--- src/rtl/spi_peripheral.sv ---
// spi_peripheral
//
// Write-only SPI (mode 0) register front end for the PWM block. The three SPI
// pins are asynchronous to clk. Each pin goes through a synchroniser chain.
// sclk and ncs also have a history flop, which is used for edge detection.
// A frame is 16 bits, MSB first: {rw, addr[6:0], data[7:0]}. A frame is
// committed when ncs rises, and only if all of these hold:
//   - exactly 16 bits were clocked in,
//   - rw = 1,
//   - addr is a valid register address.
//
// Ports:
//   clk              system clock
//   rst_n            asynchronous active-low reset
//   sclk, copi, ncs  raw SPI pins (asynchronous)
//   en_reg_out_7_0   register 0x00
//   en_reg_out_15_8  register 0x01
//   en_reg_pwm_7_0   register 0x02
//   en_reg_pwm_15_8  register 0x03
//   pwm_duty_cycle   register 0x04
module spi_peripheral #(
  parameter int         SYNC_STAGES = 2,
  parameter logic [6:0] MAX_ADDR    = 7'h04
) (
  input  logic       clk,
  input  logic       rst_n,
  input  logic       sclk,
  input  logic       copi,
  input  logic       ncs,
  output logic [7:0] en_reg_out_7_0,
  output logic [7:0] en_reg_out_15_8,
  output logic [7:0] en_reg_pwm_7_0,
  output logic [7:0] en_reg_pwm_15_8,
  output logic [7:0] pwm_duty_cycle
);

  localparam int NUM_REGS = 5;

  // Synchronisers. The ncs chain resets to 1 (idle), so that releasing reset
  // never produces a spurious edge on ncs.
  logic [SYNC_STAGES-1:0] sclk_sync;
  logic [SYNC_STAGES-1:0] copi_sync;
  logic [SYNC_STAGES-1:0] ncs_sync;
  logic                   sclk_hist;
  logic                   ncs_hist;

  always_ff @(posedge clk or negedge rst_n) begin
    if (!rst_n) begin
      sclk_sync <= '0;
      copi_sync <= '0;
      ncs_sync  <= '1;
      sclk_hist <= 1'b0;
      ncs_hist  <= 1'b1;
    end else begin
      sclk_sync <= {sclk_sync[SYNC_STAGES-2:0], sclk};
      copi_sync <= {copi_sync[SYNC_STAGES-2:0], copi};
      ncs_sync  <= {ncs_sync[SYNC_STAGES-2:0], ncs};
      sclk_hist <= sclk_sync[SYNC_STAGES-1];
      ncs_hist  <= ncs_sync[SYNC_STAGES-1];
    end
  end

  logic sclk_s;
  logic copi_s;
  logic ncs_s;
  logic sclk_rise;
  logic ncs_fall;
  logic ncs_rise;

  assign sclk_s    = sclk_sync[SYNC_STAGES-1];
  assign copi_s    = copi_sync[SYNC_STAGES-1];
  assign ncs_s     = ncs_sync[SYNC_STAGES-1];
  assign sclk_rise = sclk_s & ~sclk_hist;
  assign ncs_fall  = ~ncs_s & ncs_hist;
  assign ncs_rise  = ncs_s & ~ncs_hist;

  // Frame capture.
  logic [15:0] shift_reg;
  logic [4:0]  count_reg;
  logic        armed_reg;

  always_ff @(posedge clk or negedge rst_n) begin
    if (!rst_n) begin
      shift_reg <= '0;
      count_reg <= '0;
      armed_reg <= 1'b0;
    end else if (ncs_fall) begin
      shift_reg <= '0;
      count_reg <= '0;
      armed_reg <= 1'b1;
    end else if (ncs_rise) begin
      // A sclk edge that coincides with ncs rising is deliberately dropped.
      // The commit decision therefore sees the count from before that edge.
      armed_reg <= 1'b0;
    end else if (armed_reg && !ncs_s && sclk_rise) begin
      shift_reg <= {shift_reg[14:0], copi_s};
      // Saturate at 17. Any long frame then stays distinguishable from a
      // 16-bit frame, however many extra bits arrive.
      if (count_reg < 5'd17) begin
        count_reg <= count_reg + 5'd1;
      end
    end
  end

  logic [6:0] frame_addr;
  logic       frame_ok;

  assign frame_addr = shift_reg[14:8];
  assign frame_ok   = armed_reg && (count_reg == 5'd16) && shift_reg[15] &&
                      (frame_addr <= MAX_ADDR) && (frame_addr < 7'(NUM_REGS));

  // The accept decision is registered and then applied one cycle later. This
  // gives SYNC_STAGES+1 edges of latency from the edge that first samples ncs
  // high.
  logic       wr_en_reg;
  logic [2:0] wr_sel_reg;
  logic [7:0] wr_data_reg;

  always_ff @(posedge clk or negedge rst_n) begin
    if (!rst_n) begin
      wr_en_reg   <= 1'b0;
      wr_sel_reg  <= '0;
      wr_data_reg <= '0;
    end else begin
      wr_en_reg   <= ncs_rise && frame_ok;
      wr_sel_reg  <= frame_addr[2:0];
      wr_data_reg <= shift_reg[7:0];
    end
  end

  // Register bank: one flop group per address.
  logic [7:0] bank [NUM_REGS];

  generate
    for (genvar gi = 0; gi < NUM_REGS; gi++) begin : g_reg
      always_ff @(posedge clk or negedge rst_n) begin
        if (!rst_n) begin
          bank[gi] <= '0;
        end else if (wr_en_reg && (wr_sel_reg == 3'(gi))) begin
          bank[gi] <= wr_data_reg;
        end
      end
    end
  endgenerate

  assign en_reg_out_7_0  = bank[0];
  assign en_reg_out_15_8 = bank[1];
  assign en_reg_pwm_7_0  = bank[2];
  assign en_reg_pwm_15_8 = bank[3];
  assign pwm_duty_cycle  = bank[4];

endmodule

--- config.mk ---
export PLATFORM = ihp-sg13g2
export DESIGN_NAME = spi_peripheral
export DESIGN_NICKNAME = d
export VERILOG_FILES = /design/src/rtl/spi_peripheral.sv
export SDC_FILE = /design/constraint.sdc
export NUM_CORES = 1
export LEC_CHECK = 0
export ABC_AREA = 1
export BUFFER_PORTS_ARGS = -buffer_cell sg13g2_buf_2
export CAP_MARGIN = 20
export CORE_ASPECT_RATIO = 1.2
export CORE_MARGIN = 17
export CORE_UTILIZATION = 40
export DETAILED_ROUTE_END_ITERATION = 8
export GPL_ROUTABILITY_DRIVEN = 0
export GPL_TIMING_DRIVEN = 0
export HOLD_SLACK_MARGIN = 0.06
export PLACE_DENSITY = 0.67
export SYNTH_ARGS = -nofsm -noshare
export SYNTH_HDL_FRONTEND = slang
export SYNTH_SLANG_ARGS = --single-unit
--- constraint.sdc ---
create_clock -name clk -period 0.95 [get_ports clk]
set_clock_uncertainty 0.1 [all_clocks]
set_input_delay 0.19 -clock clk [delete_from_list [all_inputs] [get_ports clk]]
set_output_delay 0.19 -clock clk [all_outputs]
set_load 0.02 [all_outputs]
Word-level counts from Yosys, hierarchy flattened
Cells that the tools add are included.
W data, S select, Z words.
{"block": "word_totals", "out_inout_bits": 40, "wordCells": 60, "reg_bits": 82}
{"block": "op_classes", "order_cmp": 3, "add_sub_neg": 1, "reduce_logical": 19, "mux": 9, "bitwise_logic": 6, "n_eq_ne": 6}
{"operator": "$mux W16", "n": 3}
{"operator": "$mux W5", "n": 4}
{"operator": "$logic_and A1 B1 Y1", "n": 12}
{"operator": "$le A7 B3 Y1 const B", "n": 1}
{"operator": "$lt A7 B3 Y1 const B", "n": 1}
{"operator": "$eq A3 B2 Y1 const B", "n": 2}
{"operator": "$reduce_bool A2 Y1", "n": 3}
{"operator": "$add A5 B1 Y5 const B", "n": 1}
{"operator": "$eq A5 B5 Y1 const B", "n": 1}
{"operator": "$lt A5 B5 Y1 const B", "n": 1}
{"operator": "$and A1 B1 Y1", "n": 3}
{"operator": "$eq A3 B1 Y1 const B", "n": 1}
{"operator": "$eq A3 B3 Y1 const B", "n": 1}
{"operator": "$logic_not A3 Y1", "n": 1}
{"operator": "$not A1 Y1", "n": 3}
{"operator": "$reduce_and A3 Y1", "n": 1}
{"operator": "$mux W1", "n": 2}
{"operator": "$ne A2 B2 Y1 const B", "n": 1}
{"operator": "$reduce_and A2 Y1", "n": 1}
{"operator": "$logic_not A1 Y1", "n": 1}

Longest topological paths before layout
Gate-level depths: netlist (run 1).
{"block": "logic_depth", "depth_word": 6, "ltp_mapped": 7, "depth_no_buf": 7}

Worst setup path after synthesis (run 1)
OpenSTA, ideal clock, no wires.
{"block": "synth_timing", "path_kind": "register to register", "start": "reg ncs_sync[1]", "end": "reg shift_reg[10]", "n_path_buf": 1, "path_stages_with_launch": 8, "t_required_ns": 0.722, "setup_ns": 0.128, "synth_period_minus_slack_ns": 0.879, "t_arrival_ns": 0.651, "setup_slack_ns": 0.071, "cell_sequence": "dfrbpq_1 -> nand2_2 -> inv_1 -> nand2_2 -> inv_2 -> buf_2 -> nand3_1 -> o21ai_1"}
{"block": "synth_via", "elab_chain_len": 5, "elab_cells_between_ends": 10}
{"element": "start: declaration", "line_no": "43", "rtl": "logic [SYNC_STAGES-1:0] ncs_sync;"}
{"element": "start signal: assignment", "line_no": "57", "rtl": "ncs_sync <= {ncs_sync[SYNC_STAGES-2:0], ncs};"}
{"element": "$logic_not A1 Y1", "line_no": "95", "rtl": "end else if (armed_reg && !ncs_s && sclk_rise) begin"}
{"element": "$logic_and A1 B1 Y1 (2 in series)", "line_no": "95"}
{"element": "$reduce_bool A2 Y1 (no source line)"}
{"element": "$reduce_and A2 Y1 (no source line)"}
{"element": "end signal: assignment", "line_no": "96", "rtl": "shift_reg <= {shift_reg[14:0], copi_s};"}
{"element": "end: declaration", "line_no": "78", "rtl": "logic [15:0] shift_reg;"}
Several ways; a longest one is shown, not always the timed one.
A chain may end at the register's enable or synchronous reset.

Final worst setup path (run 1)
{"block": "layout_timing", "start": "reg wr_en_reg", "end": "reg bank (netlist bit en_reg_pwm_15_8[3])"}
{"block": "layout_via", "elab_chain_len": 1}
{"element": "start: declaration", "line_no": "115", "rtl": "logic wr_en_reg;"}
{"element": "start signal: assignment", "line_no": "125", "rtl": "wr_en_reg <= ncs_rise && frame_ok;"}
{"element": "$logic_and A1 B1 Y1", "line_no": "139", "rtl": "end else if (wr_en_reg && (wr_sel_reg == 3'(gi))) begin"}
{"element": "end signal: indexed assignment", "line_no": "140", "rtl": "bank[gi] <= wr_data_reg;"}
{"element": "end: declaration", "line_no": "132", "rtl": "logic [7:0] bank [NUM_REGS];"}
No other way between the ends.

==> results.yml, run 1 <==
grt:
  antenna_found_initial: 0
  grt_pass1_wl_um: 15700
  grt_pass1_vias: 2420
  overflow: 0
  grtUsageTotal_pct: 6.02
  grt_max_degree: 17
hold_path:
  hold_class: "flip-flop to flip-flop"
  min-delay-start: "copi_sync[0]"
layout:
  n_antenna_cell: 0
  largest_reg_flops: 16
  syn_to_final_growth_pct: 40.2
  layout_commonest_cell: "buf_8"
  final_cell_area_mm2: 0.00809
  fillerInstances: 675
  final_nets: 401
  final_cell_mix: "64 x buf_8, 61 x o21ai_1, 45 x nand2_1, 43 x inv_1"
  drive_above_1_share_pct: 38.7
floorplanning:
  core_area_mm2: 0.0140
  die_h_um: 166
  die_w_um: 144
  pin_count: 45
  taps: 0
  start_util_pct: 41.2
  rows: 34
  dieArea_mm2: 0.0238
power:
  switchingPower_w: 0.00108
  powerDensity_mw_per_mm2: 898
  clkPwrFrac_pct: 30.4
  p_int_w: 0.00618
  power_w: 0.00727
  share_comb_of_total_power_pct: 3.7
  vdd_drop_max_mv: 9.05
  p_leak_nw: 454
  p_sw_share_pct: 14.9
  p_seq_share_pct: 65.9
sta:
  totalNegativeSetupSlack_ns: -1.03
  period_share_pct: 107
  worst_slack_ns: -0.0712
  finalMaxSlewViolations: 0
  drv_fanout: 1
  rsz0062_at_grt: "true"
  finalHoldViolCount: 0
  min_period_ns: 1.02
  slew_headroom_pct: 90.8
  worstMarginPinSlew_ns: 0.232
  timing.fmax_mhz: 979
  setup_violations: 31
drt:
  wl_per_cell_um: 26.3
  drc: 0
  firstDrtPassIters: 4
  drt-total-wl_um: 10700
  ant_nets: 0
  vias_per_cell: 5.89
  first_iter_violations: 181
  dr_total_vias: 2405
logic_synthesis:
  synth.yosys.seq_area_share_pct: 69.6
  synth_cell_type_count: 21
  syn_inst: 287
  syn_area_mm2: 0.00577
  synth_nets: 292
  ys_ff_latch: 82
  yosys_warnings: 1
  avgSynthCellArea_um2: 20.1
worst_setup_path:
  cp_top_family: "buffers and inverters"
  worst-path-max-fanout: 8
  crit_slowest_cell: "dfrbpq_1"
  crit_arrival_ns: 1.11
  crit_path_end_kind: "flip-flop"
  crit_buf_inv: 3
  critPathKind: "flip-flop to flip-flop"
  cp_cell_sequence: "nor2b_2 > nand3_1 > buf_4 > buf_8 > buf_16 > o21ai_1"
  r2r-start: "wr_en_reg"
  timing.critical_path.from: "wr_en_reg"
  cp-start-kind: "flip-flop"
  slowest_delay_ns: 0.18
  required_ns: 1.04
status:
  violations: "max-fanout violations, negative setup slack"
  status: "finished with violations"
place:
  hpwl_um: 6820
  portBuffers: 44
  dpl-instance-area_mm2: 0.00634
clocking:
  cts_htree_levels: 4
  cts_tree: "done"
  cts_sinks: 82
  clockBufferDepth: 2
  cts_root_buffer: "buf_4"
  clk_pin_slew_ns: 0.03
  clk_latency_ns: 0.33
  cts_inserted_buffers: 17
job:
  maxCapViolCount: 0
stage by stage:
stage | util, % | worst slack, ns | hold WS [ns] | std cells
2_1_floorplan | - | 0.0714 | 0.0836 | 287
6_report | 57.8 | -0.0712 | 0.0948 | 408
4_1_cts | 52.2 | -0.0447 | 0.0964 | 408
3_3_place_gp | 44.1 | -0.573 | 0.0856 | 331
3_5_place_dp | 45.2 | -0.490 | 0.0867 | 354
5_1_grt | 57.8 | -0.140 | 0.102 | 408
cell usage after synthesis, drive strengths merged:
library cell  count  area, µm²
a21oi             4       36.3
nor2b             2       21.8
nor2              6       47.2
nand2            57        435
dfrbpq           82       4020
nand2b            1       9.07
inv              33        185
buf              13        191
nand3            20        181
nand3b            4       50.8
o21ai            61        553
nor3              1       9.07
nand4             2       21.8
nor4              1       10.9
worst paths after layout:
kind,to,slack [ns],depth (start not counted)
setup / recovery,en_reg_pwm_15_8[3],-0.07,6
hold / removal,copi_sync[1],0.09,0
setup reg to reg,en_reg_pwm_15_8[3],-0.07,6
hold reg to reg,copi_sync[1],0.09,0
max in group asynchronous,en_reg_out_7_0[0],0.13,5
min in group asynchronous,en_reg_pwm_7_0[3],0.24,3
power by group through the flow:
| stage | clock, W | sequential (W) | combinational (W) |
|---|---|---|---|
| after floorplan | 0 | 0.00482 | 0.000112 |
| after global placement | 0 | 0.00483 | 0.000180 |
| after detailed placement | 0 | 0.00483 | 0.000206 |
| after CTS | 0.00225 | 0.00478 | 0.000253 |
| after global routing | 0.00240 | 0.00479 | 0.000295 |
| final | 0.00221 | 0.00479 | 0.000266 |
logic make-up after synthesis:
kind of cell,after synthesis,share of synthesized area (%)
AOI/OAI and AO/OA,65,10.2
buffers and inverters,46,6.51
DFF,82,69.6
and+or+nand+nor,94,13.6
area by class of cell:
type                    instances  area, µm²  share of cell area, %
clock inverters                14       76.2                  0.942
multi-input cells             159       1410                   17.4
repair buffers                 91       1700                   21.0
flip-flops and latches         82       4090                   50.6
clock buffers                  17        392                   4.84
inverters                      33        191                   2.35
plain buffers                  12        236                   2.92
layer usage:
layer | vias to the layer above | GRT usage [%] | share of wire, % | wire length, µm
Metal4 | 2 | 0.0974 | 3.7 | 398
Metal3 | 60 | 8.96 | 39 | 4190
Metal2 | 1100 | 15.8 | 57 | 6130
Metal1 | 1243 | - | - | -
Metal5 | - | 0 | 0.11 | 12
what timing repair did:
item	4_1_cts	5_1_grt
setup buffers	20	4
pin swaps	10	10
resized for setup	50	97
setup endpoints to repair	71	102
hold buffers	3	0
endpoints found under the hold margin	3	0
No activity file was read; power rests on OpenSTA's default activity.
==> run 2: changes to the inputs <==
==> constraint.sdc (replaced) <==
create_clock -name clk -period 0.95 [get_ports clk]
set_clock_uncertainty 0.1 [all_clocks]
set_input_delay 0.2375 -clock clk [delete_from_list [all_inputs] [get_ports clk]]
set_output_delay 0.2375 -clock clk [all_outputs]
set_load 0.02 [all_outputs]
==> results.yml, run 2 (synthesis gave the netlist of run 1 again) <==
status:
  status: "finished with violations"
  violations: "max-fanout violations, negative setup slack"
sta:
  period_share_pct: 110
  finalHoldViolCount: 0
  setup_violations: 36
  worst_slack_ns: -0.0972
  rsz0062_at_grt: "true"
  drv_fanout: 1
  min_period_ns: 1.05
  worstMarginPinSlew_ns: 0.239
  timing.fmax_mhz: 955
  slew_headroom_pct: 90.5
  finalMaxSlewViolations: 0
floorplanning:
  dieArea_mm2: 0.0238
  rows: 34
  die_h_um: 166
  core_area_mm2: 0.0140
  taps: 0
  die_w_um: 144
  start_util_pct: 41.2
  pin_count: 45
job:
  maxCapViolCount: 0
clocking:
  clockBufferDepth: 2
  cts_sinks: 82
  clk_latency_ns: 0.33
  cts_tree: "done"
  cts_htree_levels: 4
  clk_pin_slew_ns: 0.03
  cts_root_buffer: "buf_4"
  cts_inserted_buffers: 17
layout:
  seq_area_mm2: 0.00410
  final_cell_mix: "67 x buf_8, 64 x buf_1, 61 x o21ai_1, 47 x nand2_1"
  drive_above_1_share_pct: 35.2
  fillerInstances: 643
  largest_reg_flops: 16
  syn_to_final_growth_pct: 46.2
  n_antenna_cell: 0
  utilization_pct: 60.2
  final_nets: 447
  multiInputGateArea_mm2: 0.00140
  layout_commonest_cell: "buf_8"
power:
  p_leak_nw: 439
  powerDensity_mw_per_mm2: 866
  vdd_drop_max_mv: 11.0
drt:
  vias_per_cell: 5.93
  wl_metal3_um: 4660
  routed-wl-metal4_um: 772
  drc: 0
  firstDrtPassIters: 4
  drt-total-wl_um: 12100
  first_iter_violations: 170
  metal2_length_um: 6650
  ant_nets: 0
  wl_per_cell_um: 26.6
  dr_total_vias: 2693
worst_setup_path:
  crit_path_end_kind: "flip-flop"
  critPathKind: "flip-flop to flip-flop"
  cp-start-kind: "flip-flop"
  crit_arrival_ns: 1.15
  worst-path-max-fanout: 8
  required_ns: 1.05
place:
  hpwl_um: 6820
  pre_cts_ws_ns: -0.537
  portBuffers: 44
grt:
  antenna_found_initial: 0
  overflow: 0
  grt_max_degree: 17
  grt_pass1_vias: 2648
  grtUsageTotal_pct: 6.75
  grt_pass1_wl_um: 17700
hold_path:
  hold_class: "flip-flop to flip-flop"
-- run 2: cell types whose count changed in the layout (fill, tap and decap cells not counted), sizes merged --
cell,before,now
buf,117,163
-- run 2: worst paths after layout --
kind	start	endpoint	slack, ns	cells past startpoint
setup / recovery	wr_en_reg	en_reg_pwm_7_0[2]	-0.1	6
hold / removal	copi_sync[0]	copi_sync[1]	0.09	0
setup reg to reg	wr_en_reg	en_reg_pwm_7_0[2]	-0.1	6
hold reg to reg	copi_sync[0]	copi_sync[1]	0.09	0
max in group asynchronous	rst_n	en_reg_pwm_7_0[2]	0.06	5
min in group asynchronous	rst_n	en_reg_pwm_15_8[4]	0.29	3
-- run 2: worst max-delay path, cell delays in order (launching register included) --
cell and delay (ns):
dfrbpq_1 0.18, nor2b_2 0.14, nand3b_1 0.14, buf_4 0.12, buf_8 0.08, buf_16 0.07, o21ai_1 0.09
-- run 2: power by group --
group | switching [W] | internal [W]
clock network | 0.000933 | 0.00131
logic | 0.000147 | 0.000122
registers | 0.0000391 | 0.00475
-- run 2: layout make-up --
class	instances	area share (%)
Timing Repair Buffer	136	24.1
Multi-Input combinational cell	159	16.6
Sequential cell	82	48.5
Buffer	13	2.97
Clock inverter	14	0.903
Inverter	33	2.26
Clock buffer	17	4.65
-- run 2: repair_timing --
| item | in CTS | in global routing |
|---|---|---|
| endpoints found under the hold margin | 3 | 0 |
| setup endpoints to repair | 109 | 99 |
| hold buffers | 3 | 0 |
| gates resized for setup | 127 | 21 |
| pin swaps | 10 | 11 |
| setup buffers | 54 | 16 |
-- run 2: metrics by stage --
step / total power, W / cells / setup TNS [ns] / hold slack (ns) / cell area [µm²]
2_1_floorplan: 0.00494 / 287 / 0 / 0.0836 / 5770
3_3_place_gp: 0.00501 / 331 / -50.10 / 0.0856 / 6170
3_5_place_dp: 0.00503 / 354 / -24.74 / 0.0867 / 6340
4_1_cts: 0.00730 / 442 / -0.787 / 0.0964 / 8170
5_1_grt: 0.00751 / 454 / -4.90 / 0.102 / 8440
6_report: 0.00731 / 454 / -1.73 / 0.0949 / 8440
-- run 2: metal layers --
| layer | vias to the layer above | share of wire [%] | track usage, % |
|---|---|---|---|
| Metal5 | - | 0 | 0 |
| Metal3 | 99 | 39 | 9.36 |
| Metal4 | 0 | 6.4 | 0.0974 |
| Metal2 | 1257 | 55 | 18.6 |
| Metal1 | 1337 | - | - |
==> run 3: changes to the inputs <==
Settings changed: CTS_BUF_LIST from default to sg13g2_buf_4 sg13g2_buf_8, GPL_TIMING_DRIVEN 0 to default, RECOVER_POWER from default to 100.
==> results.yml, run 3 (synthesis gave the netlist of run 1 again) <==
sta:
  hold_slack_ns: 0.0947
  slew_headroom_pct: 90.7
  setup_violations: 26
  min_period_ns: 1.02
  timing.fmax_mhz: 978
  finalMaxSlewViolations: 0
  rsz0062_at_grt: "true"
  drv_fanout: 1
  period_share_pct: 108
  worst_slack_ns: -0.0722
  worstMarginPinSlew_ns: 0.234
  finalHoldViolCount: 0
  totalNegativeSetupSlack_ns: -0.431
floorplanning:
  die_h_um: 166
  rows: 34
  pin_count: 45
  taps: 0
  dieArea_mm2: 0.0238
  start_util_pct: 41.2
  core_area_mm2: 0.0140
  die_w_um: 144
drt:
  first_iter_violations: 172
  metal2_length_um: 6900
  ant_nets: 0
  drc: 0
  drt-total-wl_um: 11500
  dr_total_vias: 2520
  vias_per_cell: 5.69
  routed-wl-metal4_um: 360
  wl_per_cell_um: 25.9
  firstDrtPassIters: 4
  wl_metal3_um: 4210
layout:
  seq_area_mm2: 0.00410
  largest_reg_flops: 16
  final_cell_mix: "73 x buf_1, 63 x buf_8, 61 x o21ai_1, 46 x nand2_1, 44 x dfrbpq_2"
  drive_above_1_share_pct: 32.1
  final_cell_area_mm2: 0.00803
  syn_to_final_growth_pct: 39.1
  layout_commonest_cell: "buf_1"
  final_nets: 436
  fillerInstances: 700
  multiInputGateArea_mm2: 0.00140
  finalNonFillerCells: 443
  utilization_pct: 57.3
  n_antenna_cell: 0
grt:
  grtUsageTotal_pct: 6.50
  grt_pass1_wl_um: 16700
  grt_max_degree: 17
  grt_pass1_vias: 2490
  overflow: 0
  antenna_found_initial: 0
power:
  powerDensity_mw_per_mm2: 910
  vdd_drop_max_mv: 11.5
  p_leak_nw: 448
worst_setup_path:
  crit_path_end_kind: "flip-flop"
  critPathKind: "flip-flop to flip-flop"
  required_ns: 1.06
  crit_arrival_ns: 1.13
  rrSetupSlack_ns: -0.07
  ff2ff_path_depth: 6
  cp-start-kind: "flip-flop"
  worst-path-max-fanout: 5
job:
  maxCapViolCount: 0
hold_path:
  hold_class: "flip-flop to flip-flop"
  hold_depth: 0
place:
  dpl-instance-area_mm2: 0.00647
  hpwl_um: 6950
  portBuffers: 44
  place_inst: 363
clocking:
  clk_pin_slew_ns: 0.03
  cts_inserted_buffers: 17
  cts_root_buffer: "buf_4"
  clockBufferDepth: 2
  cts_sinks: 82
  clk_latency_ns: 0.34
  cts_tree: "done"
  cts_htree_levels: 4
status:
  status: "finished with violations"
  violations: "max-fanout violations, negative setup slack"
run 3: cell count changes in the layout (fill, tap and decap cells not counted), sizes merged:
cell / previous run / this run
buf: 163 / 152
run 3: worst paths after layout:
check                        startpoint                 to
max reg2reg                   wr_en_reg  en_reg_pwm_7_0[4]
max in group asynchronous         rst_n  en_reg_pwm_7_0[2]
min reg2reg                copi_sync[0]       copi_sync[1]
min in group asynchronous         rst_n       shift_reg[4]
max                           wr_en_reg  en_reg_pwm_7_0[4]
min                        copi_sync[0]       copi_sync[1]
run 3: where the power goes:
| group | switching (W) | total, W | internal (W) |
|---|---|---|---|
| Sequential | 0.0000412 | 0.00480 | 0.00476 |
| Combinational | 0.000145 | 0.000248 | 0.000103 |
| Clock | 0.000944 | 0.00226 | 0.00131 |
run 3: final cells by class:
type                       count  area share, %
clock inverter                14          0.950
inverter                      33           2.37
multi-input combinational    159           17.5
sequential                    82           51.1
timing repair buffer         138           23.3
clock buffer                  17           4.88
run 3: what timing repair did:
item                                   CTS  global route
setup buffers                           32            14
endpoints found under the hold margin    3             0
setup endpoints to repair               50            79
resized for setup                       77            31
pin swaps                                1             6
hold buffers                             3             0
run 3: through the flow:
step	power (W)	worst slack, ns
floorplan	0.00494	0.0714
global placement	0.00506	0.0297
detailed placement	0.00507	-0.0210
CTS	0.00730	-0.0206
global route	0.00754	-0.113
finish	0.00731	-0.0722
run 3: routing by layer:
metal   global-route usage [%]  part of all wire (%)
Metal2                    18.5                    60
Metal3                    8.44                    37
Metal4                   0.195                   3.1
Metal5                       0                 0.052
run 3: worst max-delay path, stage by stage, from the launching register on:
cell	delay, ns
dfrbpq_1	0.18
nor2b_2	0.14
nand3b_1	0.14
buf_4	0.12
buf_2	0.10
nand2_1	0.05
o21ai_1	0.07
